[src/rtl/branch_predict_fetch_pkg.sv]
// Shared constants and BHT counter encodings for the fetch-side branch predictor.
// Used by branch_predict_fetch and bpu_btb.
package branch_predict_fetch_pkg;

    localparam int WORD = 32;
    localparam logic [WORD-1:0] DEFAULT_RESET_PC = 32'h1c000000;

    typedef enum logic [1:0] {
        SNT = 2'b00,
        WNT = 2'b01,
        WT  = 2'b10,
        ST  = 2'b11
    } bht_state_t;

    // Saturating 2-bit counter step toward the resolved direction.
    function automatic logic [1:0] bht_next(input logic [1:0] cnt, input logic taken);
        if (taken) begin
            return (cnt == ST) ? cnt : cnt + 2'd1;
        end
        return (cnt == SNT) ? cnt : cnt - 2'd1;
    endfunction

endpackage

[src/rtl/branch_predict_fetch_btb.sv]
// bpu_btb: direct-mapped branch target buffer with a combinational read port,
// a synchronous write port and synchronously reset valid bits.
module bpu_btb
    import branch_predict_fetch_pkg::*;
#(
    parameter int ENTRIES = 16,
    parameter int TAG_W   = 8,
    localparam int IDX_W  = $clog2(ENTRIES)
) (
    input  logic              clk,
    input  logic              rst,
    input  logic [IDX_W-1:0]  rd_idx,
    input  logic [TAG_W-1:0]  rd_tag,
    output logic              hit,
    output logic [WORD-1:0]   rd_target,
    input  logic              wr_en,
    input  logic [IDX_W-1:0]  wr_idx,
    input  logic [TAG_W-1:0]  wr_tag,
    input  logic [WORD-1:0]   wr_target
);

    logic [ENTRIES-1:0] valid;
    logic [TAG_W-1:0]   tags    [ENTRIES];
    logic [WORD-1:0]    targets [ENTRIES];

    always_ff @(posedge clk) begin
        if (rst) begin
            valid <= '0;
        end else if (wr_en) begin
            valid[wr_idx] <= 1'b1;
        end
    end

    // Tag/target storage carries no reset; a write coinciding with reset is dropped.
    always_ff @(posedge clk) begin
        if (wr_en && !rst) begin
            tags[wr_idx]    <= wr_tag;
            targets[wr_idx] <= wr_target;
        end
    end

    assign hit       = valid[rd_idx] && (tags[rd_idx] == rd_tag);
    assign rd_target = targets[rd_idx];

endmodule

[src/rtl/branch_predict_fetch.sv]
// Fetch PC register with a 2-bit-counter BHT and direct-mapped BTB trained from EX.
// Define BPU_GSHARE_EN to XOR a non-speculative global history into the BHT index.
module branch_predict_fetch
    import branch_predict_fetch_pkg::*;
#(
    parameter logic [31:0] RESET_PC    = DEFAULT_RESET_PC,
    parameter int          BHT_ENTRIES = 64,
    parameter int          BTB_ENTRIES = 16,
    parameter int          TAG_W       = 8
) (
    input  logic        clk,
    input  logic        rst,
    input  logic        stall,
    input  logic        EX_Branch_out,
    input  logic [31:0] EX_PC_out,
    input  logic        upd_valid,
    input  logic [31:0] upd_pc,
    input  logic        upd_taken,
    input  logic [31:0] upd_target,
    output logic [31:0] PC_IF,
    output logic        predict,
    output logic [31:0] pred_target
);

    localparam int BHT_IDX_W = $clog2(BHT_ENTRIES);
    localparam int BTB_IDX_W = $clog2(BTB_ENTRIES);
    localparam int TAG_LSB   = BTB_IDX_W + 2;

    logic [1:0]           bht [BHT_ENTRIES];
    logic [BHT_IDX_W-1:0] bht_rd_idx;
    logic [BHT_IDX_W-1:0] bht_wr_idx;
    logic                 btb_hit;
    logic [31:0]          btb_target;
    logic                 unused_upd_bits;

    assign unused_upd_bits = ^upd_pc;

`ifdef BPU_GSHARE_EN
    logic [BHT_IDX_W-1:0] ghr;

    // History is shifted on the same edge as the counter update, which reads the old value.
    always_ff @(posedge clk) begin
        if (rst) begin
            ghr <= '0;
        end else if (upd_valid) begin
            ghr <= {ghr[BHT_IDX_W-2:0], upd_taken};
        end
    end

    assign bht_rd_idx = PC_IF[BHT_IDX_W+1:2] ^ ghr;
    assign bht_wr_idx = upd_pc[BHT_IDX_W+1:2] ^ ghr;
`else
    assign bht_rd_idx = PC_IF[BHT_IDX_W+1:2];
    assign bht_wr_idx = upd_pc[BHT_IDX_W+1:2];
`endif

    bpu_btb #(
        .ENTRIES(BTB_ENTRIES),
        .TAG_W  (TAG_W)
    ) u_btb (
        .clk      (clk),
        .rst      (rst),
        .rd_idx   (PC_IF[BTB_IDX_W+1:2]),
        .rd_tag   (PC_IF[TAG_LSB+TAG_W-1:TAG_LSB]),
        .hit      (btb_hit),
        .rd_target(btb_target),
        .wr_en    (upd_valid && upd_taken),
        .wr_idx   (upd_pc[BTB_IDX_W+1:2]),
        .wr_tag   (upd_pc[TAG_LSB+TAG_W-1:TAG_LSB]),
        .wr_target(upd_target)
    );

    assign predict     = btb_hit && bht[bht_rd_idx][1];
    assign pred_target = predict ? btb_target : PC_IF + 32'd4;

    always_ff @(posedge clk) begin
        if (rst) begin
            for (int i = 0; i < BHT_ENTRIES; i++) begin
                bht[i] <= WNT;
            end
        end else if (upd_valid) begin
            bht[bht_wr_idx] <= bht_next(bht[bht_wr_idx], upd_taken);
        end
    end

    // A redirect from EX outranks a fetch stall.
    always_ff @(posedge clk) begin
        if (rst) begin
            PC_IF <= RESET_PC;
        end else if (EX_Branch_out) begin
            PC_IF <= EX_PC_out;
        end else if (!stall) begin
            PC_IF <= pred_target;
        end
    end

endmodule

[config.mk]
export PLATFORM = asap7
export DESIGN_NAME = branch_predict_fetch
export DESIGN_NICKNAME = d
export VERILOG_FILES = /design/src/rtl/branch_predict_fetch_pkg.sv /design/src/rtl/branch_predict_fetch_btb.sv /design/src/rtl/branch_predict_fetch.sv
export SDC_FILE = /design/constraint.sdc
export NUM_CORES = 1
export LEC_CHECK = 0
export BUFFER_PORTS_ARGS = -buffer_cell BUFx4_ASAP7_75t_R
export CAP_MARGIN = 20
export CORE_MARGIN = 2
export CORE_UTILIZATION = 35
export CORNER = TC
export CTS_CLUSTER_DIAMETER = 30
export DETAILED_ROUTE_END_ITERATION = 6
export MAX_ROUTING_LAYER = M5
export PLACE_DENSITY = 0.6
export SYNTH_ARGS = -nofsm -noshare
export SYNTH_HDL_FRONTEND = slang
export SYNTH_HIERARCHICAL = 1
export SYNTH_MINIMUM_KEEP_SIZE = 0
export SYNTH_SLANG_ARGS = --single-unit
[constraint.sdc]
# times in ps, capacitances in fF
create_clock -name clk -period 693 [get_ports clk]
set_input_delay 69.3 -clock clk [delete_from_list [all_inputs] [get_ports clk]]
set_output_delay 69.3 -clock clk [all_outputs]
set_load 10 [all_outputs]
* After elaboration in Yosys (flattened, before gate mapping) *
Memory sizes are Yosys's and may differ from the RTL's. A register that Yosys moved wholly into a read port is not among the register bits.
Index checks and enable logic that the tools add are counted.

operators by class
  add/sub/neg operators = 3
  multipliers = 0
  divide/modulo/power cells = 0
  order comparisons = 3
  equal/unequal tests = 3
  shifts and indexed selects = 0
  multiplexer cells = 32
  bitwise operators = 1
  reductions and logical operators = 8

operators by type and width
  operator                                                                      count
  32-bit 2-to-1 mux                                                             3
  32-bit by 3-bit adder with 32-bit output, second input constant               1
  6-bit 2-to-1 mux                                                              3
  4-bit 2-to-1 mux                                                              4
  16-bit bitwise OR                                                             1
  2-bit 2-to-1 mux                                                              7
  1-bit 2-to-1 mux                                                              13
  4-bit by 5-bit less-than comparator with 1-bit output, second input constant  2
  8-bit == test                                                                 1
  1-bit logical AND                                                             5
  1-bit binary-select mux with 4-bit select                                     1
  1-bit demux with 4-bit select                                                 1
  4-bit by 1-bit >= comparator with 1-bit output, second input constant         1
  2-bit by 1-bit adder with 2-bit output, second input constant                 1
  2-bit == test, second input constant                                          1
  2-bit zero test                                                               1
  2-bit by 1-bit != test with 1-bit output, second input constant               1
  2-bit OR reduction                                                            1
  2-bit by 1-bit subtractor with 2-bit output, second input constant            1
  1-bit zero test                                                               1

word-level totals
  register bits = 48
  latch bits = 0
  RAM bits = 768
  bits in read-only memories = 0
  output and inout port bits = 65
  logic and storage cells = 55
  memories = 3

memory list
  name           words  width  rd ports  clocked after Yosys merged registers in  write ports  RTL line                        RTL
  u_btb.targets  16     32     1         1                                        1            branch_predict_fetch_btb.sv:24  logic [WORD-1:0] targets [ENTRIES];
  bht            64     2      2         1                                        64           branch_predict_fetch.sv:29      logic [1:0] bht [BHT_ENTRIES];
  u_btb.tags     16     8      1         1                                        1            branch_predict_fetch_btb.sv:23  logic [TAG_W-1:0] tags [ENTRIES];

* Longest topological paths before layout *
Gate-level depths: netlist (run 1).

  word-level depth = 9
  mapped depth = 18
  depth with buffers taken out = 15

* By module *
The synthesis (run 1) kept the hierarchy.

by module, submodules not included
  module                instances  cells each  area an instance (µm²)  sequential area each (µm²)
  bpu_btb               1          3,623       441.964                 191.290
  branch_predict_fetch  1          1,318       147.725                 48.406

* Least setup slack after synthesis (run 1) *
Ideal clock, no wire load.

  path type = register to output
  from = register PC_IF[2]
  to = output port pred_target[5]
  data arrival time = 634.6 ps
  data required time = 623.7 ps
  path slack = -10.9 ps
  cell stages (with the launch flop) = 18
  path through = DFFHQNx1 -> INVx1 -> BUFx6f -> BUFx4f -> NAND2x1 -> OA211x2 -> OR3x1 -> AO21x1 -> AO21x1 -> AOI22x1 -> AND4x2 -> AND2x2 -> OAI21x1 -> OR4x1 -> OA21x2 -> INVx1 -> BUFx2 -> AO21x1

between the ends
  longest elaborated chain between the ends = 5
  elaborated cells on any way between the ends = 6
  classes of those cells = add/sub (1); mux (3); reduce/logical (2)

RTL lines
  element                                    RTL line                        RTL
  start, declared                            branch_predict_fetch.sv:20      output logic [31:0] PC_IF,
  start signal, assigned                     branch_predict_fetch.sv:91      PC_IF <= EX_PC_out;
  start signal, assigned                     branch_predict_fetch.sv:93      PC_IF <= pred_target;
  1-bit binary-select mux with 4-bit select  branch_predict_fetch_btb.sv:42  assign hit = valid[rd_idx] && (tags[rd_idx] == rd_tag);
  1-bit 2-to-1 mux (implied by the code)     branch_predict_fetch_btb.sv:42
  1-bit logical AND                          branch_predict_fetch_btb.sv:42
  net btb_hit                                branch_predict_fetch.sv:32      logic btb_hit;
  1-bit logical AND                          branch_predict_fetch.sv:73      assign predict = btb_hit && bht[bht_rd_idx][1];
  net predict                                branch_predict_fetch.sv:21      output logic predict,
  32-bit 2-to-1 mux                          branch_predict_fetch.sv:74      assign pred_target = predict ? btb_target : PC_IF + 32'd4;
  end, declared                              branch_predict_fetch.sv:22      output logic [31:0] pred_target

The timed path passes the listed nets, and every way through them passes these cells. The select of a mux whose other input is x is not followed.

* Worst setup path in the final report (run 1) *
  from = register PC_IF[2]
  to = output port pred_target[5]

between the ends
  longest elaborated chain between the ends = 5
  elaborated cells on any way between the ends = 6
  classes of those cells = add/sub (1); mux (3); reduce/logical (2)

RTL lines
  element                                    RTL line
  1-bit binary-select mux with 4-bit select  branch_predict_fetch_btb.sv:42
  1-bit 2-to-1 mux (implied by the code)     branch_predict_fetch_btb.sv:42
  1-bit logical AND                          branch_predict_fetch_btb.sv:42
  net btb_hit                                branch_predict_fetch.sv:32
  1-bit logical AND                          branch_predict_fetch.sv:73
  32-bit 2-to-1 mux                          branch_predict_fetch.sv:74

The timed path passes the listed nets, and every way through them passes these cells. The select of a mux whose other input is x is not followed.

==> results of run 1 <==
[how the worst min path moves through the flow]
stage | start | endpoint | depth (start not counted)
2_1_floorplan | u_btb/valid[5] | u_btb/valid[5] | 1
3_3_place_gp | u_btb/valid[6] | u_btb/valid[6] | 1
3_5_place_dp | u_btb/valid[6] | u_btb/valid[6] | 1
4_1_cts | upd_pc[11] | u_btb/tags[4][5] | 2
5_1_grt | EX_PC_out[28] | PC_IF[28] | 3
6_report | upd_pc[11] | u_btb/tags[12][5] | 2
[layer usage]
layer	track usage	vias to the layer above	routed length (um)
M1	-	16400	-
M7	-	-	0
M6	-	0	0
M2	0.217	23700	6550
M4	0.0157	244	1290
M5	0.0138	0	365
M3	0.186	2291	7770
[state kept, by name, summed over array words and instances (netlist names), named ones only]
name and flops:
u_btb/targets 512, bht 128, u_btb/tags 128, PC_IF 32, u_btb/valid 16
[through the flow]
step,cells,utilization,hold WS (ps)
after floorplan,4941,-,52.3
after global placement,5155,0.356,54.8
after detailed placement,5155,0.356,54.5
after CTS,5329,0.375,1.32
after global routing,5340,0.376,0.539
final,5340,0.376,10.1
[timing repair]
| action | in CTS | in global routing |
|---|---|---|
| hold buffers | 61 | 0 |
| gates cloned | 11 | 4 |
| gates resized for setup | 101 | 34 |
| setup buffers | 14 | 7 |
| setup endpoints to repair | 33 | 33 |
| endpoints found under the hold margin | 444 | 0 |
| pin swaps | 6 | 13 |
[power groups by stage]
stage,clock [mW],combinational [mW],sequential [mW]
6_report,1.11,0.857,1.89
2_1_floorplan,0,0.722,1.93
5_1_grt,1.16,0.895,1.90
4_1_cts,1.12,0.849,1.90
3_5_place_dp,0,0.826,1.94
3_3_place_gp,0,0.823,1.94
[worst max-delay path: cells and delay by family (launching register included)]
| kind | cells | cell delay (ps) |
|---|---|---|
| AOI/OAI and AO/OA | 6 | 146 |
| buffers and inverters | 7 | 152 |
| DFF | 1 | 65 |
| and+or+nand+nor | 6 | 201 |
[cells in the mapped netlist, types with 4 or more instances]
cell type    n  share of area
AND3x1     231          0.034
NOR3x1       4         0.0011
OR5x1        4        0.00079
AO32x1      11         0.0022
OR2x2       15         0.0022
OA211x2    332          0.066
BUFx3       24         0.0036
AO21x2       4        0.00069
OA21x2     117          0.020
OAI22x1     11         0.0027
AND2x2     106          0.016
OAI21x1     24         0.0047
OA22x2       8         0.0020
INVx1      613          0.045
OA222x2      5         0.0015
AO33x2       6         0.0015
XNOR2x2     17         0.0046
AO22x1      12         0.0027
NAND3x1      4         0.0011
BUFx2      367          0.045
OR4x1       21         0.0036
AO31x2       5         0.0020
AND4x1       9         0.0016
OR3x1      287          0.043
AO222x2     15         0.0045
AO21x1     915           0.14
NAND2x1    352          0.052
NOR2x1     561          0.083
AO221x1      5         0.0012
BUFx6f       7         0.0017
DFFHQNx1   822           0.41
[cells by family after synthesis]
logic type	Yosys count	synth area share
flip-flops	822	0.406
AND/OR/NAND/NOR	1600	0.240
AO/OA/AOI/OAI	1481	0.251
XOR/XNOR	19	0.00522
buffers and inverters	1017	0.0977
adder cells (fa/ha/maj)	2	0.000445
[layout make-up]
| cell class | instances | area [um2] |
|---|---|---|
| Fill cell | 8028 | 1040 |
| Multi-Input combinational cell | 3102 | 293 |
| Sequential cell | 822 | 240 |
| Timing Repair Buffer | 333 | 36.4 |
| Inverter | 614 | 27.2 |
| Clock buffer | 77 | 19.2 |
| Tap cell | 378 | 11.0 |
| Clock inverter | 11 | 2.11 |
| Timing Repair inverter | 3 | 0.262 |
[placed cells by master, fill, tap and decap left out, types with 11 or more instances in the layout]
| master | instances |
|---|---|
| OA21x2 | 117 |
| BUFx16f | 44 |
| OR4x1 | 21 |
| NOR2x1 | 560 |
| XNOR2x2 | 17 |
| INVx1 | 604 |
| NAND2x1 | 351 |
| DFFHQNx1 | 820 |
| BUFx6f | 57 |
| BUFx2 | 65 |
| OAI21x1 | 24 |
| BUFx4f | 17 |
| OR2x2 | 15 |
| AO22x1 | 12 |
| OAI22x1 | 11 |
| BUFx3 | 76 |
| OR3x1 | 287 |
| AND3x1 | 230 |
| BUFx4 | 115 |
| AND2x2 | 104 |
| AO32x1 | 11 |
| AO222x2 | 15 |
| BUFx12f | 11 |
| AO21x1 | 911 |
| OA211x2 | 332 |
| BUFx10 | 17 |
==> results.tsv, run 1 <==
metric	value	unit
#FFs+latches synth	822	
Ys Warns	33	
Period Utilization, post-route	1.09	
DRC Markers	0	
Post-Place Worst Slack	26.0	ps
Iter 0 DRT Violations	1090	
CTS buffer count	47	
area added between synthesis and finish	6.59	%
max incr delay on CP	65	ps
Final Max Tran Viols	18	
Core Area	1670	um2
Area after DPL	595	um2
Initial Util	0.353	
drt wl/cell	2.99	um
critical path cell sequence	BUFx6f > INVx8 > BUFx12f > BUFx12f > NOR2x1 > AO21x1 > AO21x1 > OAI21x1 > AND5x1 > AND5x1 > AND4x2 > AND2x4 > OAI21x1 > OR4x1 > BUFx6f > BUFx12f > OA211x2 > AO21x2 > BUFx6f	
clock tree buffer depth	3	
Leak	568	nW
Worst EP arrival	688	ps
GRT Total Usage	0.116	
clock root cell	BUFx8	
Post-Route WL	16000	um
Worst Setup SP	PC_IF[2]	
kind of critical path	reg -> out	
failing checks	slew limit, setup timing	
die width	45.0	um
switching share of power	0.280	
average size of a mapped cell	0.119	um2
Final Hold Fails	0	
CTS tree	done	
asr flop ratio synth	0	
Design Area, Final	629	um2
Crit Path Max Fanout	7	
Final Power	3.86	mW
via density per instance	7.98	
syn_nets	5043	
DIE HEIGHT	45.0	um
Logic pwr share	0.222	
share of post-route cells with drive strength above 1	0.219	
clk sink count	822	
min-delay worst type	in -> reg	
status	finished, violations left	
max_cap viols	0	
ys flop type	DFFHQNx1	
IO Port Bufs	146	
sequential power share	0.490	
drt pass-1 iters	4	
Critical Path Source Type	flop	
Antenna diodes	0	
area of the mapped netlist	590	um2
die footprint	2030	um2
row count	151	
RSZ-0062 raised after global routing	true	
Final HPWL DP	9710	um
r2r worst-path depth	20	
Peak VDD IR	2.29	mV
H-Tree Depth	2	
clock-pin transition on the worst setup and hold timing paths	20	ps
Final setup viols	33	
sequential fraction of the synthesis area	0.406	
Critical path destination	pred_target[5]	
fin crit period	757	ps
R2R Path End	PC_IF[30]	
Reg2Reg Launch Point	PC_IF[2]	
final worst-path setup slack	-64.4	ps
Clock Latency Late Sink	109	ps
clock share of power	0.288	
Ports	167	
Netlist cell types	46	
GRT Residual Overflow	0	
clock skew	15.1	ps
Slew @ Worst Pin	324	ps
Cells after Synth	4941	
max_slew headroom	-0.0119	
Crit. End Element	primary output	
cell-internal power	2.78	mW
setup tns final	-1675	ps
Nets	5025	
vias in the first global route	36300	
CP max-delay cell	DFFHQNx2	
flop-to-flop setup slack	80	ps
Peak Freq	1320	MHz
Cell Pwr Density	6150	nW/um2
first-pass GRT wire length	22700	um
remaining antenna violation count after routing	0	
Crit path required time	624	ps
largest net degree at the start of global routing	152	
net switching power	1.08	mW
routed vias	42600	
GPL Wtd Cong	0.624	
Note: power is estimated with default switching activity, not from simulation.
==> run 2, diff against run 1 <==
--- a/config.mk
+++ b/config.mk
@@ -20,2 +20,3 @@
 export SYNTH_MINIMUM_KEEP_SIZE = 0
 export SYNTH_SLANG_ARGS = --single-unit
+export TNS_END_PERCENT = 1
==> constraint.sdc (replaced) <==
# times in ps, capacitances in fF
create_clock -name clk -period 693 [get_ports clk]
set_input_delay 103.95 -clock clk [delete_from_list [all_inputs] [get_ports clk]]
set_output_delay 103.95 -clock clk [all_outputs]
set_load 10 [all_outputs]
==> results.tsv, run 2 (synthesis results as in run 1) <==
metric	value	unit	change
clk sink count	822		unchanged
min-delay worst type	in -> reg		unchanged
share of post-route cells with drive strength above 1	0.210		was 0.219
GPL Wtd Cong	0.616		was 0.624
max_slew headroom	0.273		was -0.0119
remaining antenna violation count after routing	0		unchanged
fin crit period	778	ps	was 757 ps
commonest non-fill, non-tap cell in the layout	AO21x1		unchanged
Area after DPL	598	um2	was 595 um2
Period Utilization, post-route	1.12		was 1.09
most frequent cells in the layout	AO21x1, DFFHQNx1, INVx1		unchanged
clock-pin transition on the worst setup and hold timing paths	18	ps	was 20 ps
Post-Place Worst Slack	12.5	ps	was 26.0 ps
clock root cell	BUFx8		unchanged
multi-input logic area	293	um2	about the same
Final Power	3.82	mW	was 3.86 mW
FILL cells	8008		was 8028
CTS buffer count	47		unchanged
Slew @ Worst Pin	233	ps	was 324 ps
switching share of power	0.280		about the same
CTS tree	done		unchanged
first-pass GRT wire length	22300	um	was 22700 um
drt wl/cell	2.97	um	was 2.99 um
routed vias	41900		was 42600
DRC Markers	0		unchanged
largest net degree at the start of global routing	109		was 152
r2r worst-path depth	17		was 20
Core Area	1670	um2	unchanged
Final setup viols	33		unchanged
die footprint	2030	um2	unchanged
failing checks	setup timing		was slew limit, setup timing
flop-to-flop setup slack	108	ps	was 80 ps
die width	45.0	um	unchanged
Cell Pwr Density	6140	nW/um2	was 6150 nW/um2
Critical Path Source Type	flop		unchanged
Biggest register	u_btb/targets		unchanged
final worst-path setup slack	-85.0	ps	was -64.4 ps
Hold Path Sink	PC_IF[9]		was u_btb/tags[12][5]
RSZ-0062 raised after global routing	true		unchanged
Final HPWL DP	9910	um	was 9710 um
Initial Util	0.353		unchanged
Peak VDD IR	2.43	mV	was 2.29 mV
Nets	4967		was 5025
GRT Residual Overflow	0		unchanged
area added between synthesis and finish	5.50	%	was 6.59%
Design Area, Final	622	um2	was 629 um2
Antenna diodes	0		unchanged
Final Hold Fails	0		unchanged
Ports	167		unchanged
vias in the first global route	35800		was 36300
clock share of power	0.283		was 0.288
cell-internal power	2.75	mW	was 2.78 mW
Crit. End Element	primary output		unchanged
max_cap viols	0		unchanged
R2R Path End	PC_IF[10]		was PC_IF[30]
DIE HEIGHT	45.0	um	unchanged
Post-Route WL	15700	um	was 16000 um
hold path start	EX_PC_out[9]		was upd_pc[11]
H-Tree Depth	2		unchanged
top flop regs	u_btb/targets x512, bht x128, u_btb/tags x128		unchanged
status	finished, violations left		unchanged
kind of critical path	reg -> out		unchanged
GRT Total Usage	0.114		was 0.116
row count	151		unchanged
net switching power	1.07	mW	was 1.08 mW
Clock Latency Late Sink	111	ps	was 109 ps
Hold Path Cell Cnt	2		unchanged
Hold WS	29.7	ps	was 10.1 ps
Reg2Reg Launch Point	PC_IF[2]		unchanged
Leak	560	nW	was 568 nW
Final Max Tran Viols	0		was 18
sequential power share	0.495		was 0.490
clock skew	16.5	ps	was 15.1 ps
max reg flops	512		unchanged
Worst EP arrival	674	ps	was 688 ps
IO Port Bufs	146		unchanged
Seq. cell area	240	um2	unchanged
setup tns final	-2652	ps	was -1675 ps
Crit path required time	589	ps	was 624 ps
clock tree buffer depth	3		unchanged
Iter 0 DRT Violations	1123		was 1090
Logic pwr share	0.221		was 0.222
drt pass-1 iters	6		was 4
Crit Path Max Fanout	7		unchanged
Peak Freq	1290	MHz	was 1320 MHz
via density per instance	7.94		was 7.98
run 2: cell types whose count changed in the layout (fill, tap and decap cells not counted), sizes merged:
cell,delta
BUF,-56
CKINVDC,-2
INV,-1
run 2: worst max-delay path, cell delays in order, from the launching register on:
cell      delay, ps
DFFHQNx2         75
INVx8            17
BUFx6f           24
BUFx12f          24
NAND2x1           8
OA211x2          38
OAI21x1          14
AND4x1           33
AND3x1           25
AND5x1           38
AND4x2           41
AND2x4           22
OAI21x1          10
OR4x2            57
OA21x2           32
BUFx6f           22
AND2x2           20
AO21x2           29
BUFx6f           25
run 2: power by group through the flow:
stage	Combinational (mW)	Sequential (mW)	Clock, mW
floorplan	0.722	1.93	0
global placement	0.827	1.94	0
detailed placement	0.829	1.94	0
CTS	0.836	1.89	1.09
global route	0.885	1.90	1.13
finish	0.846	1.89	1.08
run 2: metrics by stage:
stage	cells	util
floorplan	4941	-
global placement	5177	0.358
detailed placement	5177	0.358
CTS	5265	0.370
global route	5281	0.372
finish	5281	0.372
run 2: worst max-delay path by stage:
| stage | from | endpoint | slack [ps] | cells past startpoint |
|---|---|---|---|---|
| 6_report | PC_IF[2] | pred_target[1] | -85 | 18 |
| 2_1_floorplan | PC_IF[2] | pred_target[20] | -9 | 17 |
| 3_3_place_gp | PC_IF[2] | pred_target[5] | 14 | 16 |
| 4_1_cts | PC_IF[2] | pred_target[17] | -94 | 16 |
| 5_1_grt | PC_IF[2] | pred_target[1] | -108 | 18 |
| 3_5_place_dp | PC_IF[2] | pred_target[5] | 13 | 16 |
run 2: final cells by class:
type,instances,share of cell area
inverter,614,0.0437
tap,378,0.0177
clock inverter,11,0.00267
multi-input combinational,3102,0.470
clock buffer,76,0.0296
sequential,822,0.385
timing repair buffer,278,0.0506
run 2: what timing repair did:
item,4_1_cts,5_1_grt
hold buffers,0,0
setup endpoints to repair,33,33
resized for setup,23,92
gates cloned,0,9
setup buffers,1,8
pin swaps,5,13
run 2: layer usage:
metal | track usage | vias to the layer above | wire (um)
M2 | 0.209 | 23300 | 6450
M6 | - | 0 | 0
M3 | 0.179 | 2108 | 7530
M4 | 0.0187 | 240 | 1300
M1 | - | 16300 | -
M5 | 0.0159 | 0 | 407
M7 | - | - | 0
==> run 3, diff against run 2 <==
Settings changed: CORE_ASPECT_RATIO from default to 1.75.
==> results.tsv, run 3 (synthesis results as in run 1) <==
metric	value	unit	change
status	finished, violations left		unchanged
failing checks	setup timing		unchanged
clk sink count	822		unchanged
Initial Util	0.353		about the same
max reg flops	512		unchanged
row count	200		was 151
Worst EP arrival	650	ps	was 674 ps
via density per instance	7.65		was 7.94
Slew @ Worst Pin	280	ps	was 233 ps
die footprint	2040	um2	was 2030 um2
routed vias	41200		was 41900
Ports	167		unchanged
clock tree buffer depth	3		unchanged
fin crit period	754	ps	was 778 ps
die width	35.0	um	was 45.0 um
Final Max Tran Viols	0		unchanged
max_slew headroom	0.124		was 0.273
Final HPWL DP	10200	um	was 9910 um
Reg2Reg Launch Point	PC_IF[2]		unchanged
vias in the first global route	37000		was 35800
Crit Path Max Fanout	7		unchanged
CTS tree	done		unchanged
DRC Markers	0		unchanged
cts hold-fix bufs	0		unchanged
CTS buffer count	40		was 47
Biggest register	u_btb/targets		unchanged
Clock Latency Late Sink	92	ps	was 111 ps
Cell Pwr Density	6260	nW/um2	was 6140 nW/um2
Final setup viols	33		unchanged
first-pass GRT wire length	22600	um	was 22300 um
Post-Route WL	15700	um	about the same
max_cap viols	0		unchanged
clock root cell	BUFx16f		was BUFx8
clock-pin transition on the worst setup and hold timing paths	20	ps	was 18 ps
Critical Path Source Type	flop		unchanged
Hold Path Sink	PC_IF[17]		was PC_IF[9]
clock skew	10.3	ps	was 16.5 ps
kind of critical path	reg -> out		unchanged
GPL Wtd Cong	0.693		was 0.616
DIE HEIGHT	58.3	um	was 45.0 um
Hold WS	50.0	ps	was 29.7 ps
Nets	4962		was 4967
Peak Freq	1330	MHz	was 1290 MHz
IO Port Bufs	146		unchanged
r2r worst-path depth	18		was 17
Crit. End Element	primary output		unchanged
share of post-route cells with drive strength above 1	0.207		was 0.210
Antenna diodes	0		unchanged
final worst-path setup slack	-60.6	ps	was -85.0 ps
Leak	565	nW	was 560 nW
drt wl/cell	2.91	um	was 2.97 um
RSZ-0062 raised after global routing	true		unchanged
Period Utilization, post-route	1.09		was 1.12
Post-Place Worst Slack	12.5	ps	about the same
area added between synthesis and finish	6.58	%	was 5.50%
Peak VDD IR	3.47	mV	was 2.43 mV
most frequent cells in the layout	AO21x1, DFFHQNx1, INVx1		unchanged
Iter 0 DRT Violations	983		was 1123
critical path cell sequence	BUFx6f > INVx8 > BUFx4f > NAND2x1 > OA211x2 > OR3x1 > AO21x1 > AO21x1 > AOI22x1 > AND4x2 > AND2x4 > OAI21x1 > OR4x2 > OA21x2 > INVx4 > BUFx6f > AO21x1 > BUFx6f		was INVx8 > BUFx6f > BUFx12f > NAND2x1 > OA211x2 > OAI21x1 > AND4x1 > AND3x1 > AND5x1 > AND4x2 > AND2x4 > OAI21x1 > OR4x2 > OA21x2 > BUFx6f > AND2x2 > AO21x2 > BUFx6f
Bufs and invs on worst path	6		was 5
largest net degree at the start of global routing	155		was 109
flop-to-flop setup slack	113	ps	was 108 ps
Hold Path Cell Cnt	2		unchanged
H-Tree Depth	2		unchanged
max incr delay on CP	60	ps	was 75 ps
Final Hold Fails	0		unchanged
remaining antenna violation count after routing	0		unchanged
Core Area	1670	um2	about the same
hold path start	EX_PC_out[17]		was EX_PC_out[9]
GRT Total Usage	0.115		was 0.114
top flop regs	u_btb/targets x512, bht x128, u_btb/tags x128		unchanged
min-delay worst type	in -> reg		unchanged
Crit path required time	589	ps	about the same
CP max-delay cell	DFFHQNx2		unchanged
critical path's top delay family	compound AO/OA/AOI/OAI gates		was simple AND/OR/NAND/NOR gates
drt pass-1 iters	4		was 6
commonest non-fill, non-tap cell in the layout	AO21x1		unchanged
GRT Residual Overflow	0		unchanged
## run 3: stage by stage
step	utilization	instance area (um2)	setup TNS, ps	power, mW	std cells
floorplan	-	590	-50.6	2.65	4941
global route	0.376	628	-2419	4.03	5393
detailed placement	0.360	601	0	2.77	5301
global placement	0.360	601	0	2.76	5301
finish	0.376	628	-1817	3.93	5393
CTS	0.376	628	-2224	3.95	5392
## run 3: worst max-delay path by stage
stage	startpoint	end	slack (ps)	cells after the start
after floorplan	PC_IF[2]	pred_target[20]	-9	17
after global placement	PC_IF[2]	pred_target[25]	14	15
after detailed placement	PC_IF[2]	pred_target[25]	12	15
after CTS	PC_IF[2]	pred_target[3]	-70	18
after global routing	PC_IF[2]	pred_target[2]	-77	18
final	PC_IF[2]	pred_target[18]	-61	18
## run 3: repair_timing
action / CTS / global route
setup endpoints to repair: 33 / 33
gates resized for setup: 106 / 2
pin swaps: 21 / 0
setup buffers: 6 / 0
cloned: 11 / 0
## run 3: per-layer routing
| metal | GRT usage | up-vias | routed length [um] |
|---|---|---|---|
| M7 | - | - | 0 |
| M6 | - | 0 | 0 |
| M5 | 0.0247 | 0 | 627 |
| M4 | 0.0144 | 209 | 995 |
| M3 | 0.204 | 1773 | 8400 |
| M2 | 0.181 | 23000 | 5670 |
| M1 | - | 16300 | - |
## run 3: cell type report
type / instances / area [um2]
Clock buffer: 64 / 21.5
Clock inverter: 10 / 1.28
Fill cell: 8010 / 1040
Inverter: 614 / 27.3
Multi-Input combinational cell: 3102 / 293
Sequential cell: 822 / 240
Tap cell: 501 / 14.6
Timing Repair Buffer: 278 / 31.4
Timing Repair inverter: 2 / 0.175
## run 3: report_power, final
part	internal [mW]	total (mW)	leakage, nW	switching (mW)
clock	0.695	1.20	35.6	0.505
combinational	0.446	0.844	346	0.397
sequential	1.74	1.89	184	0.149
total	2.88	3.93	565	1.05
